$ cat config.mk
export PLATFORM = asap7
export DESIGN_NAME = serial_sample_framer_flat
export DESIGN_NICKNAME = d
export VERILOG_FILES = /design/src/rtl/serial_sample_framer_if.sv /design/src/rtl/serial_sample_framer.sv /design/src/flat_wrapper.sv
export SDC_FILE = /design/constraint.sdc
export NUM_CORES = 1
export LEC_CHECK = 0
export BUFFER_PORTS_ARGS = -buffer_cell BUFx4_ASAP7_75t_R
export CELL_PAD_IN_SITES_DETAIL_PLACEMENT = 0
export CELL_PAD_IN_SITES_GLOBAL_PLACEMENT = 2
export CORE_ASPECT_RATIO = 1.1
export CORE_UTILIZATION = 32
export CORNER = BC
export DETAILED_ROUTE_END_ITERATION = 8
export PLACE_DENSITY_LB_ADDON = 0.1
export REMOVE_ABC_BUFFERS = 1
export SLEW_MARGIN = 10
export SYNTH_ARGS = -nofsm -noshare
export SYNTH_HDL_FRONTEND = slang
export SYNTH_SLANG_ARGS = --single-unit
$ cat constraint.sdc
# times in ps, capacitances in fF
create_clock -name clk -period 240 [get_ports clk]
set_input_delay 24 -clock clk [delete_from_list [all_inputs] [get_ports clk]]
set_output_delay 24 -clock clk [all_outputs]
set_load 2 [all_outputs]
$ cat src/rtl/serial_sample_framer_if.sv
// rtl/serial_sample_framer_if.sv - serial bit input and framed sample output bundle
interface serial_sample_framer_if #(
  parameter int DATA_W = 16
);
  logic              bit_in;
  logic              bit_en;
  logic [DATA_W-1:0] sample_out;
  logic              sample_valid;
  logic              locked;
  logic              sync_err;

  modport master (
    output bit_in, bit_en,
    input  sample_out, sample_valid, locked, sync_err
  );

  modport slave (
    input  bit_in, bit_en,
    output sample_out, sample_valid, locked, sync_err
  );
endinterface

$ cat src/rtl/serial_sample_framer.sv
// rtl/serial_sample_framer.sv - sync-word hunting flywheel framer assembling MSB-first samples
module serial_sample_framer #(
  parameter int                DATA_W     = 16,
  parameter int                SYNC_W     = 8,
  parameter logic [SYNC_W-1:0] SYNC_WORD  = 8'hA5,
  parameter int                MISS_LIMIT = 3
) (
  input logic                   clk,
  input logic                   rst,
  serial_sample_framer_if.slave bus
);
  localparam int CW = $clog2(((DATA_W > SYNC_W) ? DATA_W : SYNC_W) + 1);
  localparam int FW = $clog2(SYNC_W + 1);
  localparam logic [CW-1:0] DATA_LAST = CW'(DATA_W - 1);
  localparam logic [CW-1:0] SYNC_LAST = CW'(SYNC_W - 1);
  localparam logic [FW-1:0] FILL_FULL = FW'(SYNC_W);
  localparam logic [FW-1:0] FILL_MIN  = FW'(SYNC_W - 1);
  localparam logic [3:0]    MISS_MAX  = 4'(MISS_LIMIT);

  typedef enum logic [1:0] {HUNT, DATA, CHECK} state_t;

  state_t            state;
  logic [SYNC_W-1:0] sync_sr;
  logic [DATA_W-1:0] data_sr;
  logic [CW-1:0]     bit_cnt;
  logic [FW-1:0]     fill_cnt;
  logic [3:0]        miss_cnt;
  logic [DATA_W-1:0] sample_out_r;
  logic              sample_valid_r;
  logic              locked_r;
  logic              sync_err_r;

  logic [SYNC_W-1:0] sync_next;
  logic [DATA_W-1:0] data_next;
  logic [3:0]        miss_next;

  assign sync_next = {sync_sr[SYNC_W-2:0], bus.bit_in};
  assign data_next = {data_sr[DATA_W-2:0], bus.bit_in};
  assign miss_next = miss_cnt + 4'd1;

  always_ff @(posedge clk) begin
    if (rst) begin
      state          <= HUNT;
      sync_sr        <= '0;
      data_sr        <= '0;
      bit_cnt        <= '0;
      fill_cnt       <= '0;
      miss_cnt       <= '0;
      sample_out_r   <= '0;
      sample_valid_r <= 1'b0;
      locked_r       <= 1'b0;
      sync_err_r     <= 1'b0;
    end else begin
      sample_valid_r <= 1'b0;
      sync_err_r     <= 1'b0;
      if (bus.bit_en) begin
        unique case (state)
          HUNT: begin
            sync_sr <= sync_next;
            if (fill_cnt != FILL_FULL) fill_cnt <= fill_cnt + FW'(1);
            // fill guard keeps reset zeros from forming part of a match
            if (sync_next == SYNC_WORD && fill_cnt >= FILL_MIN) begin
              state    <= DATA;
              bit_cnt  <= '0;
              miss_cnt <= '0;
              locked_r <= 1'b1;
            end
          end
          DATA: begin
            data_sr <= data_next;
            if (bit_cnt == DATA_LAST) begin
              sample_out_r   <= data_next;
              sample_valid_r <= 1'b1;
              state          <= CHECK;
              bit_cnt        <= '0;
            end else begin
              bit_cnt <= bit_cnt + CW'(1);
            end
          end
          CHECK: begin
            sync_sr <= sync_next;
            if (bit_cnt == SYNC_LAST) begin
              bit_cnt <= '0;
              if (sync_next == SYNC_WORD) begin
                miss_cnt <= '0;
                state    <= DATA;
              end else begin
                sync_err_r <= 1'b1;
                if (miss_next == MISS_MAX) begin
                  // lost lock: restart hunting from an empty window
                  state    <= HUNT;
                  locked_r <= 1'b0;
                  fill_cnt <= '0;
                  miss_cnt <= '0;
                  sync_sr  <= '0;
                end else begin
                  miss_cnt <= miss_next;
                  state    <= DATA;
                end
              end
            end else begin
              bit_cnt <= bit_cnt + CW'(1);
            end
          end
          default: state <= HUNT;
        endcase
      end
    end
  end

  assign bus.sample_out   = sample_out_r;
  assign bus.sample_valid = sample_valid_r;
  assign bus.locked       = locked_r;
  assign bus.sync_err     = sync_err_r;
endmodule

$ cat src/flat_wrapper.sv
// flat-port wrapper written by rule: the top's interface ports become plain ports
module serial_sample_framer_flat 
#(
  parameter int                DATA_W     = 16,
  parameter int                SYNC_W     = 8,
  parameter logic [SYNC_W-1:0] SYNC_WORD  = 8'hA5,
  parameter int                MISS_LIMIT = 3
)
  (clk, rst, bus_bit_in, bus_bit_en, bus_sample_out, bus_sample_valid, bus_locked, bus_sync_err);
  serial_sample_framer_if #(.DATA_W(DATA_W)) bus_i ();
  input logic clk;
  input logic rst;
  input wire logic [$bits(bus_i.bit_in)-1:0] bus_bit_in;
  input wire logic [$bits(bus_i.bit_en)-1:0] bus_bit_en;
  output wire logic [$bits(bus_i.sample_out)-1:0] bus_sample_out;
  output wire logic [$bits(bus_i.sample_valid)-1:0] bus_sample_valid;
  output wire logic [$bits(bus_i.locked)-1:0] bus_locked;
  output wire logic [$bits(bus_i.sync_err)-1:0] bus_sync_err;
  assign bus_i.bit_in = bus_bit_in;
  assign bus_i.bit_en = bus_bit_en;
  assign bus_sample_out = bus_i.sample_out;
  assign bus_sample_valid = bus_i.sample_valid;
  assign bus_locked = bus_i.locked;
  assign bus_sync_err = bus_i.sync_err;
  serial_sample_framer #(.DATA_W(DATA_W), .SYNC_W(SYNC_W), .SYNC_WORD(SYNC_WORD), .MISS_LIMIT(MISS_LIMIT)) u_core (.clk(clk), .rst(rst), .bus(bus_i));
endmodule
==> results of run 1 <==
-- flip-flops by register name (all words and copies together), names as in the netlist --
name                     count
u_core.bus.sample_out       16
u_core.data_sr              15
u_core.sync_sr               7
u_core.bit_cnt               5
u_core.fill_cnt              4
u_core.miss_cnt              4
u_core.state                 2
u_core.bus.locked            1
u_core.bus.sample_valid      1
u_core.bus.sync_err          1
-- where the power goes --
part,switching (uW),internal [uW]
clock,119,115
sequential,4.36,353
combinational,17.1,11.1
total,141,479
-- layout make-up --
cell class	instances	area (um^2)	share of cell area
flip-flops and latches	56	16.3	0.357
clock buffers	7	1.02	0.0223
clock inverters	1	0.102	0.00223
multi-input cells	183	20.1	0.440
well taps	86	2.51	0.0549
repair buffers	31	3.08	0.0673
inverters	58	2.55	0.0558
-- path summary, 6_finish.rpt --
path	slack (ps)	start	depth (start not counted)	endpoint
worst max-delay path	36	u_core.bit_cnt[1]	6	u_core.bus.sample_out[1]
worst min-delay path	6	bus_bit_in	2	u_core.data_sr[0]
worst max register to register	36	u_core.bit_cnt[1]	6	u_core.bus.sample_out[1]
worst min register to register	38	u_core.bit_cnt[4]	1	u_core.bit_cnt[4]
-- metrics by stage --
stage / std cells / utilization / cell area (um^2) / worst slack (ps) / TNS (ps)
floorplan: 297 / - / 39.0 / -45.4 / -753
global placement: 413 / 0.360 / 44.5 / 36.2 / 0
detailed placement: 413 / 0.360 / 44.5 / 34.1 / 0
CTS: 422 / 0.370 / 45.7 / 39.3 / 0
global route: 422 / 0.370 / 45.7 / 31.9 / 0
finish: 422 / 0.370 / 45.7 / 36.5 / 0
-- timing repair --
item | 4_1_cts | 5_1_grt
endpoints found under the setup margin | 0 | 0
endpoints found under the hold margin | 2 | 0
hold buffers | 1 | 0
-- worst max-delay path: stages, from the launching register on --
cell and delay (ps):
DFFHQNx1 47, OR3x2 35, OR3x2 35, NOR2x2 18, BUFx6f 23, NAND2x1 8, OA211x2 26
-- per-layer routing --
metal	vias to the layer above	GRT usage	share of wire
M7	-	0	0
M5	0	0.0143	0.019
M4	18	0.0147	0.034
M6	0	0	0
M1	1114	-	-
M2	1467	0.114	0.43
M3	53	0.111	0.52
-- cell families (layout without fill, tap and decap cells) --
family          Yosys count  in the layout  share of synthesized area
flops                    56             56                      0.405
compound gates           84             84                      0.271
simple gates             99             99                      0.228
buf+inv                  74             97                     0.0955
-- cell usage after synthesis, drive strengths merged, types with 4 or more instances --
cell type  instances  area [um^2]
OA211             37         4.32
OR2               11        0.991
OA21               6        0.612
INV               58         2.55
OR5                5        0.583
AO31               5         1.17
AND4               7        0.729
OR3                9        0.816
BUF               16         1.30
DFFHQN            56         16.3
OR4                7        0.714
AO21              10        0.875
AND2               8        0.700
AND3               6        0.525
NOR2               9        0.846
AOI211             4        0.700
NAND2             36         3.15
OAI22              4        0.583
OAI21              4        0.467
AOI21              7        0.816
==> impl_metrics.csv, run 1 <==
group,metric,value,unit
pwr,powerDensity,13600,mW/mm^2
worst_setup_path,critPathKind,"flop to flop",
floorplan,ios,23,
worst_setup_path,end_kind,"flop",
floorplan,die_y,13.8,um
synth,postSynth.asyncResetShare,0,
timing,rsz0062_at_grt,"no",
grt,grt_max_degree,28,
clock_tree,root_buffer,"BUFx4",
pwr,leakagePower,0.0296,uW
drt,wl_m2,310,um
drt,wl_m3,379,um
outcome,status,"finished clean",
place,place.gp.congestion,0.495,
clock_tree,cts_resized,0,
floorplan,die_area,175,um^2
timing,final-setup-viol-count,0,
pwr,ir_drop,5190,uV
synth,ys_seq_elements,56,
grt,grt_overflow,0,
clock_tree,cts.clk_slew.worst_paths,23,ps
pwr,p_total,620,uW
timing,slew_headroom,0.792,
synth,synthCells,313,
worst_setup_path,cp_data_arrival_time,249,ps
clock_tree,postCtsSetupBuffers,0,
timing,fin_skew,3.18,ps
layout,final_common_cell,"INVx1",
layout,nNetsFinal,339,
clock_tree,cts_max_path_buffers,2,
grt,track_usage,0.0526,
drt,drt_iter0_markers,39,
floorplan,rows,43,
drt,drc,0,
place,io_buffers,22,
synth,synth_area,40.3,um^2
flow_run,drv_cap,0,
worst_setup_path,critPathLaunchType,"flop",
drt,vias,2652,
synth,syn_avg_cell_area,0.129,um^2
timing,hold_violations,0,
floorplan,fp.dieW,12.7,um
floorplan,initial_core_util,0.326,
synth,synth_cell_types,33,
floorplan,core_area,124,um^2
clock_tree,htreeDepth,2,
grt,grt_first_pass_wirelength,1200,um
worst_setup_path,worstPathRequired,285,ps
drt,finalWirelength,729,um
timing,fmax,4910,MHz
worst_setup_path,cp_max_fo,25,
layout,layout-drive-gt1-share,0.339,
timing,maxSlewViolCount,0,
synth,ys.warnings.count,1,
grt,grt_pass1_vias,2512,
drt,firstDrtPassIters,2,
timing,max_slew.worst_pin.slew,66.6,ps
clock_tree,cts_tree,"done",
layout,antennaDiodeCount,0,
synth,yosys_most_used_dff,"DFFHQNx1",
place,hpwl,534,um
drt,ant_nets,0,
timing,timing.hold.ws,5.95,ps
clock_tree,clock_sinks,56,
layout,final_cell_mix,"INVx1, DFFHQNx1, OA211x2, NAND2x1, BUFx4",
clock_tree,clock_latency,45,ps
timing,post-route-period-util,0.848,
min_path,hp-class,"input pin to flop",
drt,vias_per_cell,6.28,
layout,fillers,640,
clock_tree,cts_buffers,5,
drt,route.detailed.wl_per_inst,1.73,um
layout,areaGrowthSynthToFinish,13.4,%
synth,ys_seq_area_frac,0.405,
timing,min_period,204,ps
drt,wl_m4,25,um
(Power assumes the default switching activity.)
==> inputs of run 2 (changes only) <==
==> constraint.sdc (replaced) <==
# times in ps, capacitances in fF
create_clock -name clk -period 210 [get_ports clk]
set_input_delay 21 -clock clk [delete_from_list [all_inputs] [get_ports clk]]
set_output_delay 21 -clock clk [all_outputs]
set_load 2 [all_outputs]
==> run 2 against run 1 <==
Against the previous run: design area grew 1.1%; highest routed layer unchanged; total power rose by 17%; worst setup slack worse by 15 ps; sequential power is 14% higher; combinational power rose by 22%; hold slack got worse by 3.5 ps; sequential share of layout area down 0.38 points; wire length up 4.0%; critical path depth is 1 lower.
==> impl_metrics.csv, run 2 (same netlist as run 1, synthesis figures left out) <==
group,metric,value,unit
outcome,status,"finished clean",
floorplan,initial_core_util,0.326,
floorplan,fp.dieW,12.7,um
layout,multi_input_area,20.1,um^2
drt,firstDrtPassIters,2,
layout,areaGrowthSynthToFinish,14.7,%
drt,ant_nets,0,
worst_setup_path,cp_data_arrival_time,224,ps
pwr,ir_drop,6290,uV
pwr,p_clk_frac,0.393,
clock_tree,cts_tree,"done",
pwr,power_switching,158,uW
drt,drt_iter0_markers,60,
worst_setup_path,critical_path.slowest_cell,"DFFHQNx1",
layout,nNetsFinal,344,
layout,final_common_cell,"INVx1",
floorplan,rows,43,
grt,track_usage,0.0549,
timing,fin_tns_setup,0,ps
floorplan,ios,23,
layout,layout-drive-gt1-share,0.347,
flow_run,drv_cap,0,
timing,fmax,5300,MHz
clock_tree,cts_hold_buf,1,
timing,post-route-period-util,0.898,
timing,rsz0062_at_grt,"no",
floorplan,core_area,124,um^2
worst_setup_path,critPathKind,"flop to flop",
timing,max_slew.worst_pin.slew,72.1,ps
place,place.gp.congestion,0.499,
pwr,p_total,728,uW
timing,maxSlewViolCount,0,
min_path,hp-class,"input pin to flop",
floorplan,die_area,175,um^2
drt,route.detailed.wl_per_inst,1.78,um
drt,finalWirelength,758,um
timing,min_period,189,ps
pwr,combPwrFrac,0.047,
place,hpwl,538,um
layout,fillers,598,
worst_setup_path,cp_max_fo,6,
timing,slew_headroom,0.775,
drt,vias_per_cell,6.24,
worst_setup_path,crit_family,"simple AND/OR/NAND/NOR gates",
drt,vias,2660,
worst_setup_path,crit_chain,"OR3x2 > OR3x2 > AO21x1 > OR5x1 > AOI21x1",
pwr,powerDensity,15800,mW/mm^2
clock_tree,root_buffer,"BUFx4",
clock_tree,cts_buffers,5,
clock_tree,clock_latency,45,ps
timing,final-setup-viol-count,0,
pwr,leakagePower,0.0303,uW
place,placedCellCount,418,
layout,seq_area,16.3,um^2
pwr,p_int,570,uW
place,io_buffers,22,
clock_tree,htreeDepth,2,
timing,timing.hold.ws,2.43,ps
layout,final_cell_count_no_fill,426,
clock_tree,cts_max_path_buffers,2,
pwr,p_seq_frac,0.560,
worst_setup_path,path_buf_inv,0,
worst_setup_path,critPathLaunchType,"flop",
clock_tree,postCtsSetupBuffers,0,
drt,drc,0,
worst_setup_path,worstPathRequired,245,ps
worst_setup_path,slowest_delay,41,ps
worst_setup_path,cp_common_cell,"OR3x2",
layout,largest_reg_flops,16,
pwr,switching_share,0.216,
floorplan,die_y,13.8,um
clock_tree,cts.clk_slew.worst_paths,23,ps
grt,grt_overflow,0,
clock_tree,cts_resized,0,
grt,grt_pass1_vias,2585,
clock_tree,clock_sinks,56,
layout,antennaDiodeCount,0,
layout,final_cell_mix,"INVx1, DFFHQNx1, OA211x2, NAND2x1, BUFx4",
timing,fin_skew,3.06,ps
grt,grt_first_pass_wirelength,1250,um
worst_setup_path,end_kind,"flop",
grt,grt_max_degree,36,
timing,hold_violations,0,
run 2: per-layer routing:
layer | vias to the layer above | GRT usage | wire length [um]
M5 | 0 | 0.0152 | 16
M7 | - | 0 | 0
M6 | 0 | 0 | 0
M1 | 1123 | - | -
M3 | 73 | 0.116 | 397
M2 | 1443 | 0.119 | 312
M4 | 21 | 0.0147 | 33
run 2: final timing paths:
check / startpoint / to / slack (ps) / cells past startpoint
hold reg to reg: u_core.bit_cnt[4] / u_core.bit_cnt[4] / 38 / 1
hold / removal: bus_bit_in / u_core.data_sr[0] / 2 / 2
setup reg to reg: u_core.bit_cnt[2] / u_core.state[0] / 21 / 5
setup / recovery: u_core.bit_cnt[2] / u_core.state[0] / 21 / 5
run 2: final cells by class:
cell class              instances  share of cell area
inverters                      58              0.0552
repair buffers                 36              0.0761
clock buffers                   7              0.0256
multi-input cells             183               0.435
well taps                      86              0.0543
flip-flops and latches         56               0.354
run 2: stage by stage:
step	instance area, um^2	util	setup slack [ps]
floorplan	39.0	-	-75.4
global placement	44.9	0.364	22.2
detailed placement	44.9	0.364	22.0
CTS	46.2	0.374	21.6
global route	46.2	0.374	16.8
finish	46.2	0.374	21.3
run 2: power by group through the flow:
stage	Sequential (uW)	Combinational, uW	Clock [uW]
finish	407	34.5	286
detailed placement	424	34.7	0
global route	408	36.7	304
floorplan	424	21.7	0
global placement	424	34.9	0
CTS	407	35.2	293
